## config.mk

```make
export PLATFORM = ihp-sg13g2
export DESIGN_NAME = fp8_add_sequencer
export DESIGN_NICKNAME = d
export VERILOG_FILES = /design/src/rtl/fp8_add_sequencer.sv
export SDC_FILE = /design/constraint.sdc
export NUM_CORES = 1
export LEC_CHECK = 0
export BUFFER_PORTS_ARGS = -buffer_cell sg13g2_buf_4
export CORE_MARGIN = 35
export CORE_UTILIZATION = 50
export CTS_CLUSTER_DIAMETER = 50
export DETAILED_ROUTE_END_ITERATION = 6
export GPL_TIMING_DRIVEN = 0
export HOLD_SLACK_MARGIN = 0.06
export PLACE_DENSITY = 0.92
export SETUP_SLACK_MARGIN = 0.1
export SLEW_MARGIN = 25
export SYNTH_ARGS = -nofsm -noshare
export SYNTH_HDL_FRONTEND = slang
export SYNTH_SLANG_ARGS = --single-unit
```

## constraint.sdc

```tcl
create_clock -name clk -period 1.3 [get_ports clk]
set_clock_uncertainty 0.1 [all_clocks]
set_input_delay 0.26 -clock clk [delete_from_list [all_inputs] [get_ports clk]]
set_output_delay 0.26 -clock clk [all_outputs]
set_load 0.005 [all_outputs]
```

## src/rtl/fp8_add_sequencer.sv

```systemverilog
// fp8_add_sequencer
//   Operand-capture / result-handshake controller wrapped around a
//   combinational FP8 (E5M2) adder. Two operand bytes arrive serially
//   (A then B, op select sampled with B). The operands are held on the
//   adder inputs for SETTLE_CYCLES clocks, then the adder result is
//   registered and offered on a valid/ready output.
//
// Ports
//   clk, rst_n          clock, asynchronous active-low reset
//   abort               synchronous clear of the transaction in flight
//   in_data/in_subtract operand beat and op select (select used on B beat)
//   in_valid/in_ready   operand handshake
//   add_a/add_b/add_subtract  held operands driving the adder
//   add_result          adder output
//   out_data/out_valid/out_ready  result handshake
//   busy                high whenever not waiting for operand A
//   ops_done            wrapping count of completed result handshakes
module fp8_add_sequencer #(
  parameter int WIDTH         = 8,
  parameter int SETTLE_CYCLES = 1,
  parameter int COUNT_WIDTH   = 8
) (
  input  logic                   clk,
  input  logic                   rst_n,
  input  logic                   abort,
  input  logic [WIDTH-1:0]       in_data,
  input  logic                   in_subtract,
  input  logic                   in_valid,
  output logic                   in_ready,
  output logic [WIDTH-1:0]       add_a,
  output logic [WIDTH-1:0]       add_b,
  output logic                   add_subtract,
  input  logic [WIDTH-1:0]       add_result,
  output logic [WIDTH-1:0]       out_data,
  output logic                   out_valid,
  input  logic                   out_ready,
  output logic                   busy,
  output logic [COUNT_WIDTH-1:0] ops_done
);

  localparam int CNT_W = $clog2(SETTLE_CYCLES + 1);
  localparam logic [CNT_W-1:0] CNT_LOAD = CNT_W'(SETTLE_CYCLES - 1);

  if (SETTLE_CYCLES < 1 || SETTLE_CYCLES > 15) begin : g_bad_settle
    $error("fp8_add_sequencer: SETTLE_CYCLES must be in 1..15");
  end

  typedef enum logic [1:0] {LOAD_A, LOAD_B, SETTLE, HOLD} state_t;

  state_t                 state_q, state_d;
  logic [WIDTH-1:0]       add_a_q, add_a_d;
  logic [WIDTH-1:0]       add_b_q, add_b_d;
  logic                   add_sub_q, add_sub_d;
  logic [WIDTH-1:0]       out_data_q, out_data_d;
  logic                   out_valid_q, out_valid_d;
  logic [COUNT_WIDTH-1:0] ops_q, ops_d;
  logic [CNT_W-1:0]       cnt_q, cnt_d;
  logic                   accept;

  // Handshake outputs are pure decodes of registered state, so there is
  // no combinational path from any input to in_ready or out_*.
  assign in_ready     = (state_q == LOAD_A) || (state_q == LOAD_B);
  assign busy         = (state_q != LOAD_A);
  assign accept       = in_valid && in_ready;
  assign add_a        = add_a_q;
  assign add_b        = add_b_q;
  assign add_subtract = add_sub_q;
  assign out_data     = out_data_q;
  assign out_valid    = out_valid_q;
  assign ops_done     = ops_q;

  always_comb begin
    state_d     = state_q;
    add_a_d     = add_a_q;
    add_b_d     = add_b_q;
    add_sub_d   = add_sub_q;
    out_data_d  = out_data_q;
    out_valid_d = out_valid_q;
    ops_d       = ops_q;
    cnt_d       = cnt_q;
    if (abort) begin
      // Abort wins over any beat or result handshake in the same cycle;
      // held operands, last result and the counter are left untouched.
      state_d     = LOAD_A;
      out_valid_d = 1'b0;
      cnt_d       = '0;
    end else begin
      unique case (state_q)
        LOAD_A: begin
          if (accept) begin
            add_a_d = in_data;
            state_d = LOAD_B;
          end
        end
        LOAD_B: begin
          if (accept) begin
            add_b_d   = in_data;
            add_sub_d = in_subtract;
            cnt_d     = CNT_LOAD;
            state_d   = SETTLE;
          end
        end
        SETTLE: begin
          if (cnt_q != '0) begin
            cnt_d = cnt_q - 1'b1;
          end else begin
            out_data_d  = add_result;
            out_valid_d = 1'b1;
            state_d     = HOLD;
          end
        end
        HOLD: begin
          if (out_valid_q && out_ready) begin
            out_valid_d = 1'b0;
            ops_d       = ops_q + 1'b1;
            state_d     = LOAD_A;
          end
        end
        default: state_d = LOAD_A;
      endcase
    end
  end

  always_ff @(posedge clk or negedge rst_n) begin
    if (!rst_n) begin
      state_q     <= LOAD_A;
      add_a_q     <= '0;
      add_b_q     <= '0;
      add_sub_q   <= 1'b0;
      out_data_q  <= '0;
      out_valid_q <= 1'b0;
      ops_q       <= '0;
      cnt_q       <= '0;
    end else begin
      state_q     <= state_d;
      add_a_q     <= add_a_d;
      add_b_q     <= add_b_d;
      add_sub_q   <= add_sub_d;
      out_data_q  <= out_data_d;
      out_valid_q <= out_valid_d;
      ops_q       <= ops_d;
      cnt_q       <= cnt_d;
    end
  end

endmodule

```

==> impl_results.md, run 1 <==
- Cts hold-fix bufs: 0
- Ports: just under 60
- Final number of max-transition violations: 0
- R2R setup slack: 0.17 ns
- Synth warn: 1
- Clock Root Buffer: buf_4
- Critical path destination: busy
- CP Launch Type: flip-flop
- Yosys reg bits: 36
- RePlAce Congestion: 0.546
- Max-Cap Viols: 0
- Htree depth: 3
- Mapped Nets: 131
- Peak Freq: slightly below 0.9 GHz
- TritonRoute pass-1 iters: 4
- Final hold slack: 0.0919 ns
- Reg2reg path depth: 5
- Row count: 18
- DRT Wirelength: around 6.6 mm
- Die width: 144 um
- Post-route insts no fill: 188
- HPWL after DPL: 5.53 mm
- Final worst path period share: just under 90%
- Biggest cell delay along the critical path: ~0.20 ns
- Via count: roughly 1100
- Min-Delay Path Class: in2reg
- Number of diodes: 0
- Area growth syn-to-layout: 38.5%
- DP Cell Count: roughly 170
- Critical path type: reg2out
- Leak pwr: roughly 0.11 uW
- Fin nets: about 210
- FF-to-FF Start: state_q[1]
- Starting Density: around 55%
- Metal3 WL: approximately 2.9 mm
- Drt wl/cell: approximately 35 um
- Iteration-0 DRC Markers: between 40 and 50
- Area of the multi-input gates: roughly 880 um2
- DR vias/cell: approximately 5.8
- Crit-path max FO: 8
- Crit-path cells: buf_16 > buf_8 > or2_2 > buf_4
- Total CTS buffers: 9
- RSZ-0062 raised after global routing: no
- Number of global-route vias before repair: between 1000 and 1500
- Post-synthesis cell type count: 23
- CP Capture Type: output port
- Seq/Total Area, Yosys: between 60 and 70%
- Die Height: 144 um
- Die ar.: between 0.02 and 0.025 mm2
- Filler instances: 197
- CTS tree: built
- Max-fanout violation count: 0
- Pwr Density: ~790 mW/mm2
- Routed wl Metal4: ~27 um
- Final Hold Viols: 0
- Reg-to-reg endpoint: out_data[5]
- Fin crit period: between 1 and 1.5 ns
- Worst-skew pair later-pin latency: approximately 0.22 ns
- TAP cells: 0
- Remaining Overflow, GRT: 0
- Total power: roughly 3000 uW
- Avg Cell Area, Syn: about 25 um2
- Largest net degree at the start of global routing: 9
- Post-Synthesis Cells: ~110
- Register area: 0.00177 mm2
- First-pass GRT wire length: 9.69 mm
- Antenna-violating nets left: 0
- CP startpoint: state_q[1]
- Sink Count: 36
- Metal2 WL: ~3.7 mm
- Slew @ Worst Pin: roughly 0.36 ns
- Endpoints failing setup: 0
- WP data required: 0.94 ns
- Core area: 0.00503 mm2
- Max VDD drop: between 3000 and 4000 uV
- Layout cell share with drive strength beyond 1: approximately two fifths
- Syn Std Cell Area: about 0.0028 mm2
- Clock transition at the registers of the reported paths: roughly 0.04 ns
- Gr usage total: 4.36%
- Port bufs: 57
- Slew HR: 85.8%
- Critical-path cell with the highest stage delay: dfrbpq_2
- Arr. time, crit path: about 0.8 ns
- Initial antenna violation count: 0
- Clock buffer depth: 2
- Status: finished clean
- Drt drc: 0
## logic make-up (layout without fill, tap and decap cells)
kind of cell    count (synthesis)  in the layout  synth area share (%)
compound gates                  3              3                  1.11
simple gates                   29             29                  10.2
mux                            25             25                  16.4
flops                          36             36                  63.8
buf+inv                         8             87                  4.27
xor+xnor                        8              8                  4.20
## worst min path at each step
stage                            from     endpoint  slack, ns  depth (start not counted)
after global routing            abort   state_q[1]       0.07                          2
after CTS                       abort    out_valid       0.08                          2
after detailed placement  ops_done[7]  ops_done[7]       0.18                          1
after floorplan           ops_done[7]  ops_done[7]       0.16                          1
after global placement    ops_done[7]  ops_done[7]       0.17                          1
final                           abort    out_valid       0.09                          2
## timing repair
action,in CTS,in global routing
setup buffers,0,1
gates resized for setup,5,0
setup endpoints to repair,31,1
pin swaps,1,1
## where the power goes
group	switching, uW	internal, uW
registers	100	1810
logic	191	402
clock network	243	262
## flip-flops by register name (all words and copies together), names as in the netlist
signal,cells
out_data,8
add_subtract,1
ops_done,8
out_valid,1
state_q,2
add_a,8
add_b,8
## through the flow
step	setup slack [ns]	setup TNS (ns)	utilization, %	cell area (um2)
global route	0.0974	0	76.1	3830
detailed placement	-0.0867	-0.770	72.5	3650
CTS	0.123	0	76.0	3820
floorplan	0.305	0	-	2760
global placement	0.202	0	71.4	3590
finish	0.144	0	76.1	3830
## synthesized netlist by cell type
cell type  number  share of area [%]
buf_2           1               0.33
nor2b_2         1               0.46
mux2_1         25                 16
nor2_1          4                1.1
nand3_1         4                1.3
a22oi_1         2               0.79
nor3_2          1               0.59
nand2b_1        2               0.66
nor3_1          4                1.3
buf_16          1                1.6
inv_1           3               0.59
buf_4           2                1.1
nor4_1          4                1.6
dfrbpq_1       36                 64
nand2_1         4                1.1
inv_8           1               0.66
nand4_1         2               0.79
a21oi_1         1               0.33
nand2b_2        1               0.53
xnor2_1         2                1.1
xor2_1          6                3.2
nand3b_1        1               0.46
or2_2           1               0.39
## cell usage in the layout (no fill, tap or decap), drive strengths merged
master,n
buf,79
nand3,4
nor4,4
nand3b,1
xor2,6
nor2b,1
xnor2,2
dfrbpq,36
a22oi,2
nor2,4
mux2,25
nand2,4
nand4,2
nand2b,3
or2,1
inv,8
a21oi,1
nor3,5
## layer usage
layer | vias to the layer above | share of wire (%) | track usage (%)
Metal5 | - | 0 | 0
Metal4 | 0 | 0.41 | 0
Metal3 | 10 | 44 | 6.97
Metal2 | 511 | 56 | 10.9
Metal1 | 573 | - | -
## final cells by class
class | instances | share of cell area (%)
flip-flops and latches | 36 | 46.1
repair buffers | 66 | 23.8
multi-input cells | 65 | 23.0
clock buffers | 9 | 3.41
plain buffers | 4 | 2.18
inverters | 4 | 0.900
clock inverters | 4 | 0.569
## worst max-delay path, delay by kind of cell, from the launching register on
kind          cells  cell delay (ns)
buf+inv           3             0.24
flops             1             0.20
simple gates      1             0.14
Note: power is estimated with default switching activity, not from simulation.
==> inputs of run 2 (changes only) <==
--- a/config.mk
+++ b/config.mk
@@ -6,13 +6,13 @@
 export NUM_CORES = 1
 export LEC_CHECK = 0
 export BUFFER_PORTS_ARGS = -buffer_cell sg13g2_buf_4
-export CORE_MARGIN = 35
 export CORE_UTILIZATION = 50
 export CTS_CLUSTER_DIAMETER = 50
 export DETAILED_ROUTE_END_ITERATION = 6
 export GPL_TIMING_DRIVEN = 0
 export HOLD_SLACK_MARGIN = 0.06
 export PLACE_DENSITY = 0.92
+export RECOVER_POWER = 25
 export SETUP_SLACK_MARGIN = 0.1
 export SLEW_MARGIN = 25
 export SYNTH_ARGS = -nofsm -noshare
==> constraint.sdc (replaced) <==
create_clock -name clk -period 1.2 [get_ports clk]
set_clock_uncertainty 0.1 [all_clocks]
set_input_delay 0.24 -clock clk [delete_from_list [all_inputs] [get_ports clk]]
set_output_delay 0.24 -clock clk [all_outputs]
set_load 0.005 [all_outputs]
==> run 2 against run 1 <==
  * Via count is 2.0% higher
  * Sequential power is 8% higher
  * Critical path type unchanged
  * Largest cell class unchanged
  * Non-clock buffer count is 6 higher
  * Critical path depth stayed put
==> impl_results.md, run 2 (synthesis gave the netlist of run 1 again) <==
- Leak pwr: 0.125 uW (was 0.111 uW)
- Layout cell share with drive strength beyond 1: 42.8% (was 41.5%)
- Arr. time, crit path: 0.79 ns (was 0.80 ns)
- Antenna-violating nets left: 0 (unchanged)
- Starting Density: 52.1% (was 54.9%)
- Ports: 58 (unchanged)
- Slew HR: 90.0% (was 85.8%)
- Sink Count: 36 (unchanged)
- Drt drc: 0 (unchanged)
- DRT Wirelength: 5.56 mm (was 6.62 mm)
- Number of global-route vias before repair: 1202 (was 1168)
- Critical path type: reg2out (unchanged)
- Clock buffer depth: 2 (unchanged)
- Row count: 19 (was 18)
- DR vias/cell: 5.75 (was 5.82)
- Sw Share: 17.3% (was 17.7%)
- TAP cells: 0 (unchanged)
- CP Launch Type: flip-flop (unchanged)
- Die width: 109 um (was 144 um)
- Die ar.: 0.0120 mm2 (was 0.0208 mm2)
- RSZ-0062 raised after global routing: yes (was no)
- Largest net degree at the start of global routing: 9 (unchanged)
- Most frequent cells in the layout: buf_4 (67), dfrbpq_1 (35), mux2_1 (25) (was buf_4 (68), dfrbpq_1 (35), mux2_1 (25))
- Gr usage total: 7.03% (was 4.36%)
- Pwr Density: 822 mW/mm2 (was 785 mW/mm2)
- Core area: 0.00531 mm2 (was 0.00503 mm2)
- Total CTS buffers: 9 (unchanged)
- Switching Power: 564 uW (was 534 uW)
- R2R setup slack: 0.12 ns (was 0.17 ns)
- Iteration-0 DRC Markers: 61 (was 41)
- RePlAce Congestion: 0.521 (was 0.546)
- Min-Delay Path Class: in2reg (unchanged)
- Max VDD drop: 10600 uV (was 3340 uV)
- Drt wl/cell: 28.7 um (was 35.2 um)
- DP Cell Count: 174 (unchanged)
- Number of diodes: 0 (unchanged)
- Max-fanout violation count: 0 (unchanged)
- Worst-skew pair later-pin latency: 0.22 ns (about the same)
- Htree depth: 3 (unchanged)
- Max-Cap Viols: 0 (unchanged)
- Area growth syn-to-layout: 43.4% (was 38.5%)
- Status: finished clean (unchanged)
- Clock network fraction of design power: 17.1% (was 16.8%)
- Pre-CTS setup slack: -0.176 ns (was -0.0867 ns)
- Fin nets: 214 (was 208)
- Combinational share of power: 19.5% (was 19.7%)
- Final Hold Viols: 0 (unchanged)
- Fin crit period: 1.13 ns
- Worst Hold Path Cells: 2 (unchanged)
- Endpoints failing setup: 0 (unchanged)
- Setup ws final: 0.0671 ns (was 0.144 ns)
- Port bufs: 57 (unchanged)
- Final number of max-transition violations: 0 (unchanged)
- Hold Path End: state_q[1] (was out_valid)
- Final worst path period share: 94.4%
- Area of the multi-input gates: 914 um2 (was 882 um2)
- First-pass GRT wire length: 8.95 mm (was 9.69 mm)
- Peak Freq: between 0.8 and 0.9 GHz
- Via count: 1116 (was 1094)
- Final hold slack: 0.0771 ns (was 0.0919 ns)
- Die Height: 109 um (was 144 um)
- FF-to-FF Start: state_q[1] (unchanged)
- Flop pwr share: 63.4% (was 63.5%)
- Slew @ Worst Pin: 0.252 ns (was 0.355 ns)
- TritonRoute pass-1 iters: 4 (unchanged)
- Crit-path max FO: 7 (was 8)
- Clock transition at the registers of the reported paths: 0.04 ns (about the same)
- Register area: 0.00177 mm2 (unchanged)
- Reg-to-reg endpoint: out_data[5] (unchanged)
- WP data required: 0.86 ns (was 0.94 ns)
- Filler instances: 197 (unchanged)
- CTS tree: built (unchanged)
- Remaining Overflow, GRT: 0 (unchanged)
- Clock Root Buffer: buf_4 (unchanged)
- HPWL after DPL: 4.37 mm (was 5.53 mm)
- Reg2reg path depth: 7 (was 5)
- Hold_sp: abort (unchanged)
- Initial antenna violation count: 0 (unchanged)
- Most common cell after layout, fill and taps aside: buf_4 (unchanged)
- CP Capture Type: output port (unchanged)
- P_int: 2690 uW (was 2470 uW)
- Post-route insts no fill: 194 (was 188)
==> run 2: how the worst max path moves through the flow <==
stage / startpoint / to / slack, ns / cells after the start
global placement: abort / add_b[1] / 0.12 / 5
floorplan: state_q[1] / out_data[0] / 0.21 / 4
detailed placement: state_q[1] / add_b[5] / -0.18 / 7
global route: state_q[1] / busy / 0.03 / 4
finish: state_q[1] / busy / 0.07 / 4
CTS: state_q[1] / busy / 0.08 / 4
==> run 2: final cells by class <==
type / count / area share [%]
plain buffers: 4 / 2.11
inverters: 4 / 0.870
clock inverters: 4 / 0.549
repair buffers: 72 / 25.5
clock buffers: 9 / 3.30
flip-flops and latches: 36 / 44.6
multi-input cells: 65 / 23.1
==> run 2: critical path: stages (launching register included) <==
cell and delay, ns:
dfrbpq_1 0.20, buf_16 0.09, buf_16 0.07, or2_2 0.13, buf_8 0.08
==> run 2: metal layers <==
layer / vias up / routed length, um / global-route usage, %
Metal5: - / 0 / 0
Metal4: 0 / 61 / 0
Metal3: 15 / 2320 / 9.86
Metal2: 518 / 3170 / 19.6
Metal1: 583 / - / -
==> run 2: power by group through the flow <==
stage,Clock (uW),Sequential [uW],Combinational (uW)
floorplan,0,2060,185
global placement,0,2070,597
detailed placement,0,2080,613
CTS,566,2070,646
global route,616,2090,687
finish,557,2070,634
==> run 2: repair_timing <==
action | CTS | global route
setup endpoints to repair | 36 | 10
hold buffers | 0 | 1
gates resized for setup | 9 | 4
endpoints found under the hold margin | 0 | 1
setup buffers | 5 | 1
pin swaps | 2 | 0
==> run 2: metrics by stage <==
stage          utilization [%]  power, uW  cell area (um2)  TNS (ns)
2_1_floorplan                -       2240             2760         0
3_3_place_gp              67.6       2660             3590         0
3_5_place_dp              68.7       2700             3650     -2.46
4_1_cts                   73.9       3280             3920         0
5_1_grt                   74.6       3390             3960         0
6_report                  74.6       3260             3960         0
==> inputs of run 3 (changes only) <==
--- a/config.mk
+++ b/config.mk
@@ -6,12 +6,12 @@
 export NUM_CORES = 1
 export LEC_CHECK = 0
 export BUFFER_PORTS_ARGS = -buffer_cell sg13g2_buf_4
-export CORE_UTILIZATION = 50
+export CORE_UTILIZATION = 30
 export CTS_CLUSTER_DIAMETER = 50
 export DETAILED_ROUTE_END_ITERATION = 6
 export GPL_TIMING_DRIVEN = 0
 export HOLD_SLACK_MARGIN = 0.06
-export PLACE_DENSITY = 0.92
+export PLACE_DENSITY = 0.64
 export RECOVER_POWER = 25
 export SETUP_SLACK_MARGIN = 0.1
 export SLEW_MARGIN = 25
==> constraint.sdc (replaced) <==
create_clock -name clk -period 1.1 [get_ports clk]
set_clock_uncertainty 0.1 [all_clocks]
set_input_delay 0.22 -clock clk [delete_from_list [all_inputs] [get_ports clk]]
set_output_delay 0.22 -clock clk [all_outputs]
set_load 0.005 [all_outputs]
==> run 3 against run 2 <==
  * The run now ends with negative setup slack unresolved
  * Cell area grew 6.9%
  * Non-clock buffer count grew 13
  * Clock power grew 12%
  * Via count grew 1.5%
  * Critical endpoint unchanged
  * Critical path type unchanged
  * Final cell count grew 6.7%
==> impl_results.md, run 3 (synthesis gave the netlist of run 1 again) <==
- Crit-path cells: buf_16 > buf_16 > or2_2 > buf_8 (unchanged)
- Die Height: 131 um (was 109 um)
- Filler instances: 503 (was 197)
- Status: finished, violations left (was finished clean)
- WP data required: 0.78 ns (was 0.86 ns)
- CP Launch Type: flip-flop (unchanged)
- Remaining Overflow, GRT: 0 (unchanged)
- Final Hold Viols: 0 (unchanged)
- Min-Delay Path Class: in2reg (unchanged)
- Violated checks: negative setup slack
- Final core occ: 46.9% (was 74.6%)
- Worst path top cell family by delay: buffers and inverters (unchanged)
- Max-Cap Viols: 0 (unchanged)
- Iteration-0 DRC Markers: 74 (was 61)
- DP Area: 0.00366 mm2 (was 0.00365 mm2)
- TritonRoute pass-1 iters: 4 (unchanged)
- Antenna-violating nets left: 0 (unchanged)
- Pwr Density: 849 mW/mm2 (was 822 mW/mm2)
- Drt wl/cell: 29.2 um (was 28.7 um)
- Clock transition at the registers of the reported paths: 0.04 ns (about the same)
- Final worst path period share: 100%
- Slew @ Worst Pin: 0.231 ns (was 0.252 ns)
- Initial antenna violation count: 0 (unchanged)
- Die width: 131 um (was 109 um)
- Core area: 0.00903 mm2 (was 0.00531 mm2)
- DR vias/cell: 5.47 (was 5.75)
- Metal2 WL: 3.43 mm (was 3.17 mm)
- Max-fanout violation count: 0 (unchanged)
- TAP cells: 0 (unchanged)
- RePlAce Congestion: 0.547 (was 0.521)
- Endpoints failing setup: 1 (was 0)
- Area growth syn-to-layout: 53.3% (was 43.4%)
- Most common cell after layout, fill and taps aside: buf_4 (unchanged)
- Total power: 3600 uW (was 3260 uW)
- CTS tree: built (unchanged)
- Most frequent CP cell: buf_16 (unchanged)
- Clock Root Buffer: buf_4 (unchanged)
- RSZ-0062 raised after global routing: yes (unchanged)
- Peak Freq: 0.905 GHz
- Sink Count: 36 (unchanged)
- Most frequent cells in the layout: buf_4 (64), dfrbpq_1 (34), mux2_1 (25) (was buf_4 (67), dfrbpq_1 (35), mux2_1 (25))
- Critical-path cell with the highest stage delay: dfrbpq_2 (was dfrbpq_1)
- Port bufs: 57 (unchanged)
- Arr. time, crit path: 0.78 ns (was 0.79 ns)
- Layout cell share with drive strength beyond 1: 44.0% (was 42.8%)
- CP Capture Type: output port (unchanged)
- Area of the multi-input gates: 954 um2 (was 914 um2)
- Total CTS buffers: 9 (unchanged)
- Htree depth: 3 (unchanged)
- Setup ws final: -0.00487 ns (was 0.0671 ns)
- Fin crit period: 1.10 ns
- Drt drc: 0 (unchanged)
- HPWL after DPL: 4.61 mm (was 4.37 mm)
- Gr usage total: 4.93% (was 7.03%)
- Number of global-route vias before repair: 1184 (was 1202)
- Fin nets: 227 (was 214)
- Starting Density: 30.6% (was 52.1%)
- DRT Wirelength: 6.05 mm (was 5.56 mm)
- Max VDD drop: 5600 uV (was 10600 uV)
- Crit-path max FO: 4 (was 7)
- Routed wl Metal4: 55 um (was 61 um)
- Register area: 0.00177 mm2 (about the same)
- WP buf/inv: 3 (unchanged)
- Final number of max-transition violations: 0 (unchanged)
- Critical path type: reg2out (unchanged)
- Ports: 58 (unchanged)
- Leak pwr: 0.337 uW (was 0.125 uW)
- First-pass GRT wire length: 8.84 mm (was 8.95 mm)
- Die ar.: 0.0172 mm2 (was 0.0120 mm2)
- Slew HR: 90.8% (was 90.0%)
- Setup TNS: -0.00487 ns (was 0 ns)
- Worst-skew pair later-pin latency: 0.23 ns (was 0.22 ns)
- Number of diodes: 0 (unchanged)
- Clock buffer depth: 2 (unchanged)
- Biggest cell delay along the critical path: 0.20 ns (about the same)
- Row count: 25 (was 19)
- Post-route cell area: 0.00424 mm2 (was 0.00396 mm2)
- Largest net degree at the start of global routing: 9 (unchanged)
- Via count: 1133 (was 1116)
- Metal3 WL: 2.57 mm (was 2.32 mm)
[run 3: cell type report]
| class | count | share of cell area [%] |
|---|---|---|
| clock buffer | 9 | 3.08 |
| sequential | 36 | 41.7 |
| buffer | 4 | 2.31 |
| multi-input combinational | 65 | 22.5 |
| clock inverter | 4 | 0.514 |
| inverter | 4 | 0.814 |
| timing repair buffer | 85 | 29.0 |
[run 3: worst paths after layout]
path | cells after the start | start | slack (ns) | to
setup / recovery | 4 | state_q[1] | -0.005 | busy
hold / removal | 2 | add_result[7] | 0.08 | out_data[7]
setup reg to reg | 7 | state_q[1] | 0.01 | add_a[6]
hold reg to reg | 1 | ops_done[7] | 0.19 | ops_done[7]
max in group asynchronous | 4 | rst_n | 0.08 | add_b[2]
min in group asynchronous | 2 | rst_n | 0.35 | add_b[5]
[run 3: where the power goes]
part | switching (uW) | internal (uW) | total (uW)
Combinational | 211 | 516 | 727
Sequential | 109 | 2140 | 2250
Clock | 314 | 310 | 624
[run 3: per-layer routing]
metal / vias to the layer above / share of wire [%] / global-route usage [%]
Metal5: - / 0 / 0
Metal4: 0 / 0.91 / 0
Metal3: 10 / 42 / 7.18
Metal2: 513 / 57 / 13.4
Metal1: 610 / - / -
[run 3: through the flow]
| stage | setup WS (ns) | hold slack, ns | cells |
|---|---|---|---|
| after floorplan | 0.105 | 0.164 | 109 |
| after global placement | 0.0323 | 0.174 | 166 |
| after detailed placement | -0.334 | 0.177 | 175 |
| after CTS | -0.0115 | 0.0695 | 201 |
| after global routing | -0.0906 | 0.0615 | 207 |
| final | -0.00487 | 0.0833 | 207 |
[run 3: what timing repair did]
action	in CTS	in global routing
pin swaps	9	9
hold buffers	1	3
gates resized for setup	19	10
setup buffers	12	3
setup endpoints to repair	36	44
endpoints found under the hold margin	3	3
